File: src/rtl/mul_pkg.sv
// Shared definitions for the sequential shift-and-add multiplier.
// Holds the controller state encoding and default sizing.
package mul_pkg;

    localparam int N_DEF  = 8;
    localparam int CW_DEF = $clog2(N_DEF);

    typedef enum logic [2:0] {
        IDLE,
        LOAD_M,
        LOAD_Q,
        TEST,
        SHIFT,
        OUT_A,
        OUT_Q,
        DONE
    } state_t;

endpackage

File: src/rtl/mul_iter_cnt.sv
// Iteration counter for the add/shift loop.
// Sync clear wins over increment; last flags index N-1.
module mul_iter_cnt
    import mul_pkg::*;
#(
    parameter int N  = N_DEF,
    parameter int CW = CW_DEF
) (
    input  logic          clk,
    input  logic          rst,
    input  logic          clr,
    input  logic          inc,
    output logic [CW-1:0] cnt,
    output logic          last
);

    assign last = (cnt == CW'(N - 1));

    // Counter register: clear on reset or request, else step.
    always_ff @(posedge clk) begin
        if (rst || clr) begin
            cnt <= '0;
        end else if (inc) begin
            cnt <= cnt + 1'b1;
        end
    end

endmodule

File: src/rtl/mul_seq_ctrl.sv
// Control unit for the 8-bit shift-and-add multiplier.
// Strobes are registered against the next state.
module mul_seq_ctrl
    import mul_pkg::*;
#(
    parameter int N  = N_DEF,
    parameter int CW = CW_DEF
) (
    input  logic          clk,
    input  logic          rst,
    input  logic          start,
    input  logic          q0,
    output logic          ld_m_ibus,
    output logic          ld_q_ibus,
    output logic          clr_a,
    output logic          add_a,
    output logic          sh_r,
    output logic          ld_a_obus,
    output logic          ld_q_obus,
    output logic          busy,
    output logic          done,
    output logic [CW-1:0] cnt
);

    state_t state;
    logic   cnt_clr;
    logic   cnt_inc;
    logic   last;

    // q0 only gates the add strobe, and only in TEST.
    assign add_a = (state == TEST) & q0;

    assign cnt_clr = (state == LOAD_Q) ||
                     ((state == SHIFT) && last);
    assign cnt_inc = (state == SHIFT) && !last;

    mul_iter_cnt #(
        .N  (N),
        .CW (CW)
    ) u_cnt (
        .clk  (clk),
        .rst  (rst),
        .clr  (cnt_clr),
        .inc  (cnt_inc),
        .cnt  (cnt),
        .last (last)
    );

    // State register; each branch also sets the next state's strobes.
    always_ff @(posedge clk) begin
        if (rst) begin
            state     <= IDLE;
            ld_m_ibus <= 1'b0;
            ld_q_ibus <= 1'b0;
            clr_a     <= 1'b0;
            sh_r      <= 1'b0;
            ld_a_obus <= 1'b0;
            ld_q_obus <= 1'b0;
            busy      <= 1'b0;
            done      <= 1'b0;
        end else begin
            ld_m_ibus <= 1'b0;
            ld_q_ibus <= 1'b0;
            clr_a     <= 1'b0;
            sh_r      <= 1'b0;
            ld_a_obus <= 1'b0;
            ld_q_obus <= 1'b0;
            busy      <= 1'b1;
            done      <= 1'b0;
            unique case (state)
                IDLE: begin
                    if (start) begin
                        state     <= LOAD_M;
                        ld_m_ibus <= 1'b1;
                        clr_a     <= 1'b1;
                    end else begin
                        busy <= 1'b0;
                    end
                end
                LOAD_M: begin
                    state     <= LOAD_Q;
                    ld_q_ibus <= 1'b1;
                end
                LOAD_Q: begin
                    state <= TEST;
                end
                TEST: begin
                    state <= SHIFT;
                    sh_r  <= 1'b1;
                end
                SHIFT: begin
                    if (last) begin
                        state     <= OUT_A;
                        ld_a_obus <= 1'b1;
                    end else begin
                        state <= TEST;
                    end
                end
                OUT_A: begin
                    state     <= OUT_Q;
                    ld_q_obus <= 1'b1;
                end
                OUT_Q: begin
                    state <= DONE;
                    done  <= 1'b1;
                end
                DONE: begin
                    state <= IDLE;
                    busy  <= 1'b0;
                end
                default: begin
                    state <= IDLE;
                    busy  <= 1'b0;
                end
            endcase
        end
    end

endmodule
File: config.mk
export PLATFORM = asap7
export DESIGN_NAME = mul_seq_ctrl
export DESIGN_NICKNAME = d
export VERILOG_FILES = /design/src/rtl/mul_pkg.sv /design/src/rtl/mul_iter_cnt.sv /design/src/rtl/mul_seq_ctrl.sv
export SDC_FILE = /design/constraint.sdc
export NUM_CORES = 1
export LEC_CHECK = 0
export BUFFER_PORTS_ARGS = -buffer_cell BUFx2_ASAP7_75t_R
export CELL_PAD_IN_SITES_DETAIL_PLACEMENT = 0
export CELL_PAD_IN_SITES_GLOBAL_PLACEMENT = 1
export CORE_UTILIZATION = 42
export CORNER = TC
export CTS_CLUSTER_DIAMETER = 8
export CTS_CLUSTER_SIZE = 28
export DETAILED_ROUTE_END_ITERATION = 8
export GPL_ROUTABILITY_DRIVEN = 0
export HOLD_SLACK_MARGIN = 10.0
export PLACE_DENSITY_LB_ADDON = 0.1
export SLEW_MARGIN = 0
export SYNTH_ARGS = -nofsm -noshare
export SYNTH_HDL_FRONTEND = slang
export SYNTH_SLANG_ARGS = --single-unit
File: constraint.sdc
# times in ps, capacitances in fF
create_clock -name clk -period 326 [get_ports clk]
set_clock_uncertainty 5 [all_clocks]
set_input_delay 65.2 -clock clk [delete_from_list [all_inputs] [get_ports clk]]
set_output_delay 65.2 -clock clk [all_outputs]
set_load 1 [all_outputs]
==> results.md, run 1 <==
* RSZ-0062 raised after global routing: no
* Worst slew pin tran at 79.27 ps
* Top delay family on crit path: flip-flops
* H-tree depth at 1
* Synthesized flop and latch total at 13
* Cells after synthesis at 64
* Status: finished clean
* Syn Nets at 68
* DRT Pass-1 Iters at 1
* TritonCTS clock tree: built
* Hold-fix buffers, CTS at 0
* Vias in the first global route at 499
* # clock sinks at 13
* # diodes at 0
* First-pass GRT wire length at 200 um
* GR peak layer: M2
* Number of remaining DRC errors at 0
* F_max at 3.561 GHz
* Worst min-delay path class: input port to flip-flop
* Share of cells above drive strength 1 at 36.25%
* Worst reg2reg setup slack at 116 ps
* Register area at 3.791 um2
* CP max stage delay at 86 ps
* Slew Viols, Final at 0
* Final core utilization at 54.24%
* Worst VDD drop at 0.002418 V
* Yosys Warn Count at 1
* Vias at 535
* Reg clk slew, reported paths at 24 ps
* Die footprint at 41.47 um2
* Crit-path max FO at 8
* Drt total wl at 120 um
* WL/cell at 1.071 um
* Setup_tns at 0 ps
* Vias per inst at 4.777
* Sequential cell area fraction in the yosys report at 45.77%
* Detail Placement HPWL at 91.60 um
* Cts repair resizes at 0
* Fill cells at 106
* Largest net degree at the start of global routing at 10
* Die Ht at 6.440 um
* Largest registers: state (3), u_cnt.cnt (3)
* Rows at 16
* Final setup fails at 0
* Antenna Violating Nets Remaining at 0
* Final min period at 280.8 ps
* Final nets at 85
* Die width at 6.440 um
* CP Class: flip-flop to output port
* Overall routing resource usage at 3.795%
* Clk buf depth at 2
* Power per cell area at 8755 mW/mm2
* Skew-Pair Late Insertion Delay at 41 ps
* GR M2 Demand/Resource at 8.113%
* Worst setup EP type: output port
* Area delta synth->final at 23.77%
* Worst EP required at 256 ps
* Port bufs at 15
* I/O pins at 16
* GRT M3 Usage at 6.355%
* Post-CTS setup buffer count at 0
* Synthesized area per cell at 0.1294 um2
* Worst setup SP type: flip-flop
* Starting Density at 43.82%
* CP Data Arrival Time at 211 ps
* Core area at 18.90 um2
* Crit-path slowest cell: DFFHQNx1
* Multi-input gate area in the final layout at 3.353 um2
* CTS Buf Count at 3
* Crit path buffers/inverters at 1
* Max cap viols at 0
* Total global routing overflow at 0
* Commonest non-fill, non-tap cell in the layout: BUFx2
* Max-slew headroom at 75.23%
* Worst-path cell chain: NOR2x1 -> AND3x1 -> BUFx2
* Leakage at 0.008719 uW
* Mapped cell area at 8.281 um2
* Commonest cells after routing, fill and taps aside: 19 x BUFx2, 16 x INVx1, 13 x DFFHQNx1
* GR Util M4 at 2.323%
* Initial drt markers at 0
* Root buffer cell: BUFx2
* Final worst-path cycle share at 86.14%
* Final Hold Vio Count at 0
* Synth cell types at 19
final cells by class:
type                    instances  area share (%)
well taps                      32           9.104
flip-flops and latches         13           36.98
multi-input cells              31           32.72
repair buffers                 16           11.52
clock buffers                   4           2.845
inverters                      16           6.828
worst register-to-register path, delay by kind of cell, from the launching register on:
kind	cells	stage delay, ps
compound gates	1	35
buf+inv	2	58
simple gates	1	29
flops	1	77
cells by family (layout without fill, tap and decap cells):
| family | count (synthesis) | after routing | share of synthesized area [%] |
|---|---|---|---|
| AO/OA/AOI/OAI | 7 | 7 | 11.97 |
| buffers and inverters | 20 | 36 | 13.73 |
| XOR/XNOR | 1 | 1 | 2.113 |
| flip-flops | 13 | 13 | 45.77 |
| AND/OR/NAND/NOR | 23 | 23 | 26.41 |
per-layer routing:
metal  vias to the layer above  wire (um)
M7                           -          0
M6                           0          0
M5                           0          5
M4                          10         10
M3                          30         50
M2                         259         54
M1                         236          -
Yosys cell counts:
cell type / count / area share, %
OR4x1: 1 / 1.2
BUFx2: 2 / 1.8
NAND2x2: 1 / 1.8
OAI21x1: 2 / 2.8
AND3x1: 6 / 6.3
AOI221x1: 1 / 2.5
OR3x1: 5 / 5.3
INVx1: 16 / 8.5
NOR2x1: 3 / 3.2
AO21x1: 1 / 1.1
OA211x2: 2 / 2.8
OR2x2: 3 / 3.2
DFFHQNx1: 13 / 46
AND5x1: 1 / 1.4
AO31x2: 1 / 2.8
AND4x2: 2 / 2.8
XNOR2x1: 1 / 2.1
AND4x1: 1 / 1.2
BUFx6f: 2 / 3.5
per-stage QoR:
step / area [um2] / hold WS, ps / std cells / power [uW] / worst slack (ps)
after floorplan: 8.281 / 56.20 / 64 / 63.13 / 124.6
after global placement: 9.958 / 59.66 / 108 / 64.30 / 96.94
after detailed placement: 9.958 / 60.93 / 108 / 64.21 / 95.61
after CTS: 10.25 / 43.39 / 112 / 90.00 / 46.83
after global routing: 10.25 / 41.73 / 112 / 92.28 / 38.52
final: 10.25 / 44.17 / 112 / 89.74 / 45.20
worst paths after layout:
kind | from | end | cells after the start
setup reg to reg | state[2] | busy | 4
setup / recovery | state[0] | add_a | 3
hold / removal | rst | ld_a_obus | 3
hold reg to reg | u_cnt.cnt[2] | u_cnt.cnt[2] | 1
power breakdown:
| group | switching [uW] | total (uW) | internal [uW] |
|---|---|---|---|
| registers | 2.34 | 51.5 | 49.1 |
| clock network | 15.0 | 27.4 | 12.5 |
| logic | 5.53 | 10.8 | 5.31 |
No activity file was read; power rests on OpenSTA's default activity.
==> run 2: changes to the inputs <==
- MAX_ROUTING_LAYER: unset -> M5
- PLACE_DENSITY: unset -> 0.84
- PLACE_DENSITY_LB_ADDON: 0.1 -> unset
==> run 2 against run 1 <==
Fmax up 0.68%. Highest routed layer unchanged. Clock power about the same. Critical path depth unchanged. Sequential share of layout area up 0.32 points. Die area unchanged. Clock-buffer cell count unchanged. Register-to-register slack worse by 14 ps. Final cell count down 0.89%. Via count down 2.2%.
==> results.md, run 2 (same netlist as run 1, synthesis figures left out) <==
* Hold Path Origin: rst
* DRT M2 WL at 48 um (-11%)
* Die Ht at 6.440 um (unchanged)
* Worst min-delay path class: input port to flip-flop
* Initial drt markers at 11 (+11)
* RR Endpoint: u_cnt.cnt[1]
* WL M4 at 11 um (+10%)
* Hold endpoint: ld_a_obus
* H-tree depth at 1 (unchanged)
* Fill cells at 94 (-11%)
* Final min period at 278.9 ps (-1.901 ps)
* Final core utilization at 53.78% (-0.46 points)
* Final worst-path cycle share at 85.55% (-0.58 points)
* Skew-Pair Late Insertion Delay at 41 ps (about the same)
* Cts repair resizes at 0 (unchanged)
* Crit-path max FO at 8 (unchanged)
* Largest net degree at the start of global routing at 14 (+4)
* Final setup fails at 0 (unchanged)
* Worst slew pin tran at 112.7 ps (+33.41 ps)
* Post-CTS setup buffer count at 0 (unchanged)
* Vias at 523 (-2.2%)
* WL/cell at 1.144 um (+6.8%)
* DRT Pass-1 Iters at 2 (+1)
* Worst reg2reg setup slack at 103 ps (-14 ps)
* Hold-fix buffers, CTS at 0 (unchanged)
* Total global routing overflow at 0 (unchanged)
* Drt total wl at 127 um (+5.8%)
* Overall routing resource usage at 5.689% (+1.9 points)
* Vias per inst at 4.712 (-1.4%)
* Share of cells above drive strength 1 at 35.44% (-0.81 points)
* # clock sinks at 13 (unchanged)
* Number of remaining DRC errors at 0 (unchanged)
* Starting Density at 43.82% (unchanged)
* CP Class: flip-flop to output port
* Hold Path Stages at 3 (unchanged)
* RSZ-0062 raised after global routing: no
* Reg2reg start: state[2]
* Largest registers: state (3), u_cnt.cnt (3)
* Final nets at 84 (-1.2%)
* Clk buf depth at 2 (unchanged)
* Area delta synth->final at 22.72%
* CP max stage delay at 85 ps (about the same)
* Worst VDD drop at 0.002046 V (-15%)
* Die footprint at 41.47 um2 (unchanged)
* Detail Placement HPWL at 95.10 um (+3.8%)
* Max layer used: M5
* F_max at 3.585 GHz (+0.68%)
* Root buffer cell: BUFx2
* Max cap viols at 0 (unchanged)
* Worst EP required at 256 ps (about the same)
* Status: finished clean
* Reg clk slew, reported paths at 24 ps (about the same)
* # diodes at 0 (unchanged)
* Commonest cells after routing, fill and taps aside: 19 x BUFx2, 16 x INVx1, 13 x DFFHQNx1
* Worst-path cell chain: NOR2x1 -> AND3x1 -> BUFx2
* TritonCTS clock tree: built
* Port bufs at 15 (unchanged)
* Slew Viols, Final at 0 (unchanged)
* Core area at 18.90 um2 (unchanged)
* M3 wire length at 58 um (+16%)
* Worst setup SP type: flip-flop
* Worst reg2reg path depth at 3 (-1)
* Worst setup EP type: output port
* CTS Buf Count at 3 (unchanged)
* Antenna Violating Nets Remaining at 0 (unchanged)
* Setup_tns at 0 ps (unchanged)
* I/O pins at 16 (unchanged)
* Leakage at 0.008514 uW (-2.4%)
* Crit-path slowest cell: DFFHQNx1
* Final Hold Vio Count at 0 (unchanged)
* Crit path buffers/inverters at 1 (unchanged)
* CP Data Arrival Time at 209 ps (-2 ps)
* Top delay family on crit path: flip-flops
* Commonest non-fill, non-tap cell in the layout: BUFx2
* Vias in the first global route at 534 (+7.0%)
* First-pass GRT wire length at 229 um (+14%)
* Max-slew headroom at 64.79% (-10 points)
* Rows at 16 (unchanged)
* Power per cell area at 8842 mW/mm2 (+0.99%)
* Die width at 6.440 um (unchanged)
==> run 2: cell count changes in the layout (fill, tap and decap cells not counted) <==
cell	delta
BUFx3	-1
==> run 2: layout make-up <==
cell class | instances | area, um2 | area share [%]
sequential | 13 | 3.791 | 37.30
multi-input combinational | 31 | 3.353 | 33.00
timing repair buffer | 15 | 1.094 | 10.76
tap | 32 | 0.9331 | 9.182
inverter | 16 | 0.6998 | 6.887
clock buffer | 4 | 0.2916 | 2.869
==> run 2: layer usage <==
layer	global-route usage, %	vias to the layer above
M4	1.919	12
M6	-	0
M3	8.576	31
M5	2.899	0
M7	-	-
M2	8.113	246
M1	-	234
==> run 2: worst max-delay path by stage <==
stage / from / endpoint / depth (start not counted)
3_5_place_dp: state[0] / add_a / 3
3_3_place_gp: state[0] / add_a / 3
6_report: state[0] / add_a / 3
5_1_grt: state[0] / add_a / 3
4_1_cts: state[0] / add_a / 3
2_1_floorplan: state[2] / add_a / 2
==> run 2: power breakdown <==
part           switching (uW)  internal, uW  total (uW)
combinational            5.50          5.25        10.8
sequential               2.41          49.1        51.5
clock                    15.1          12.5        27.6
total                    23.0          66.8        89.9
==> run 2: stage by stage <==
step	cells	instance area (um2)	power, uW	setup WS (ps)	hold WS, ps
floorplan	64	8.281	63.13	124.6	56.20
global placement	107	9.871	64.14	99.06	59.96
detailed placement	107	9.871	64.18	97.89	59.50
CTS	111	10.16	90.22	47.51	42.90
global route	111	10.16	92.33	40.72	42.38
finish	111	10.16	89.85	47.10	43.80
==> run 2: tightest hold or removal path: cells and delay by family <==
kind,cells,cell delay [ps]
buffers and inverters,2,24
AND/OR/NAND/NOR,1,17
==> run 3: changes to the inputs <==
- ABC_AREA: unset -> 1
- CORE_UTILIZATION: 42 -> 43
- PLACE_DENSITY: 0.84 -> 0.86
==> run 3 against run 2 <==
Global-route usage shrank 0.68 points. Final cell count grew 4.5%. First-iteration DRC count shrank 82%. Utilization grew 2.6 points. Hold slack lost 12 ps. Routed wire length shrank 3.9%. Clock-buffer cell count is the same. Total power grew 7.2%. Critical path type unchanged. Design area grew 6.2%. Flip-flop and latch count is the same. Sequential power grew 3%. Register-to-register slack gained 13 ps.
==> results.md, run 3 <==
* Share of cells above drive strength 1 at 34.52% (-0.92 points)
* Sequential cell area fraction in the yosys report at 43.77% (-2.0 points)
* Setup_tns at 0 ps (unchanged)
* Root buffer cell: BUFx2
* Slew Viols, Final at 0 (unchanged)
* WHS at 32.28 ps (-11.51 ps)
* Largest net degree at the start of global routing at 9 (-5)
* Worst EP required at 256 ps (about the same)
* Register area at 3.791 um2 (unchanged)
* Placed insts at 112 (+4.7%)
* Final Hold Vio Count at 0 (unchanged)
* Post-route setup slack at 48.64 ps (+1.539 ps)
* First-pass GRT wire length at 209 um (-8.7%)
* Most common flop cell mapped by yosys: DFFHQNx1
* Async SR Flop Fraction at 0% (unchanged)
* Area delta synth->final at 24.57%
* Port bufs at 15 (unchanged)
* Vias at 552 (+5.5%)
* CP Class: flip-flop to output port
* Worst VDD drop at 0.002554 V (+25%)
* Mapped cell area at 8.661 um2 (+4.6%)
* Core area at 19.13 um2 (+1.2%)
* Worst setup EP type: output port
* F_max at 3.605 GHz (+0.56%)
* Starting Density at 45.28% (+1.5 points)
* Vias per inst at 4.759 (+1.0%)
* DRT Pass-1 Iters at 2 (unchanged)
* Clk buf depth at 2 (unchanged)
* Final core utilization at 56.40% (+2.6 points)
* Synth area leaders: DFFHQNx1 44%, NOR2x1 9.1%, NOR3x1 7.4%, INVx1 7.1%, AND3x1 5.1%
* Dpl ws at 96.41 ps (-1.481 ps)
* Total global routing overflow at 0 (unchanged)
* CTS Buf Count at 3 (unchanged)
* Fill cells at 104 (+11%)
* Detail Placement HPWL at 97.90 um (+2.9%)
* I/O pins at 16 (unchanged)
* Vias in the first global route at 521 (-2.4%)
* Antenna Violating Nets Remaining at 0 (unchanged)
* Leakage at 0.008578 uW (+0.75%)
* Status: finished clean
* Count leader, synth: INVx1
* Post-CTS setup buffer count at 0 (unchanged)
* Die Ht at 6.487 um (+0.73%)
* Synthesized flop and latch total at 13 (unchanged)
* Yosys Warn Count at 1 (unchanged)
* Worst setup SP type: flip-flop
* Cts repair resizes at 0 (unchanged)
* Final setup fails at 0 (unchanged)
* Commonest cells after routing, fill and taps aside: 19 x BUFx2, 14 x INVx1, 13 x DFFHQNx1
* RSZ-0062 raised after global routing: no
* Die footprint at 42.08 um2 (+1.5%)
* Number of remaining DRC errors at 0 (unchanged)
* # diodes at 0 (unchanged)
* Final min period at 277.4 ps (-1.539 ps)
* Drt total wl at 122 um (-3.9%)
* Largest registers: state (3), u_cnt.cnt (3)
* Hold-fix buffers, CTS at 0 (unchanged)
* Fin cells at 116 (+4.5%)
* Skew-Pair Late Insertion Delay at 42 ps (about the same)
* Final nets at 89 (+6.0%)
* Overall routing resource usage at 5.011% (-0.68 points)
* Initial drt markers at 2 (-9)
* Crit-path max FO at 5 (-3)
* Max cap viols at 0 (unchanged)
* Cell taking the most area after synthesis: DFFHQNx1
* WL/cell at 1.052 um (-8.1%)
* Syn Nets at 71 (+4.4%)
* Commonest non-fill, non-tap cell in the layout: BUFx2
* Worst slew pin tran at 103.0 ps (-9.669 ps)
* Cells after synthesis at 67 (+4.7%)
* Power per cell area at 8926 mW/mm2 (+0.95%)
* # clock sinks at 13 (unchanged)
* Max-slew headroom at 67.81% (+3.0 points)
* CP Data Arrival Time at 207 ps (-2 ps)
* Reg clk slew, reported paths at 26 ps (+2 ps)
* TritonCTS clock tree: built
* Synthesized area per cell at 0.1293 um2 (about the same)
* Post-synth top cells: 14 x INVx1, 13 x DFFHQNx1, 9 x NOR2x1
* Top cell type's share of synthesized area at 43.77% (-2.0 points)
* Synth cell types at 17 (-2)
* Rows at 16 (unchanged)
* Worst min-delay path class: input port to flip-flop
* Final worst-path cycle share at 85.08% (-0.47 points)
* Multi-input gate area in the final layout at 3.937 um2 (+17%)
* Die width at 6.487 um (+0.73%)
* H-tree depth at 1 (unchanged)
run 3: report_power, final:
part | total, uW | internal [uW] | switching [uW]
clock | 27.7 | 12.5 | 15.3
combinational | 15.4 | 5.75 | 9.60
sequential | 53.2 | 50.4 | 2.83
run 3: worst paths after layout:
check	startpoint	depth (start not counted)	slack (ps)	end
hold / removal	rst	2	32	state[2]
setup / recovery	state[1]	3	49	add_a
hold reg to reg	u_cnt.cnt[2]	3	72	u_cnt.cnt[2]
setup reg to reg	state[1]	5	115	u_cnt.cnt[1]
run 3: cells by family after synthesis:
family,synth area share (%)
AND/OR/NAND/NOR,37.71
buffers and inverters,10.77
flip-flops,43.77
AO/OA/AOI/OAI,7.744
run 3: through the flow:
step / power (uW) / cell area [um2]
after floorplan: 67.31 / 8.661
after global placement: 70.49 / 10.50
after detailed placement: 70.59 / 10.50
after CTS: 96.72 / 10.79
after global routing: 99.60 / 10.79
final: 96.30 / 10.79
run 3: final cells by class:
cell class | count | area share, %
Sequential cell | 13 | 35.14
Tap cell | 32 | 8.649
Timing Repair Buffer | 15 | 10.14
Multi-Input combinational cell | 36 | 36.49
Clock buffer | 4 | 2.703
Inverter | 16 | 6.892
run 3: per-layer routing:
metal / part of all wire [%] / wire length (um) / GRT usage (%) / up-vias
M2: 42 / 51 / 8.213 / 280
M5: 4.9 / 6 / 1.947 / 0
M1: - / - / - / 235
M7: 0 / 0 / - / -
M6: 0 / 0 / - / 0
M4: 7.4 / 9 / 1.800 / 10
M3: 44 / 54 / 7.044 / 27
run 3: critical path: stages (launching register included):
cell and delay [ps]:
DFFHQNx1 76, NOR2x1 38, AND3x1 33, BUFx2 19
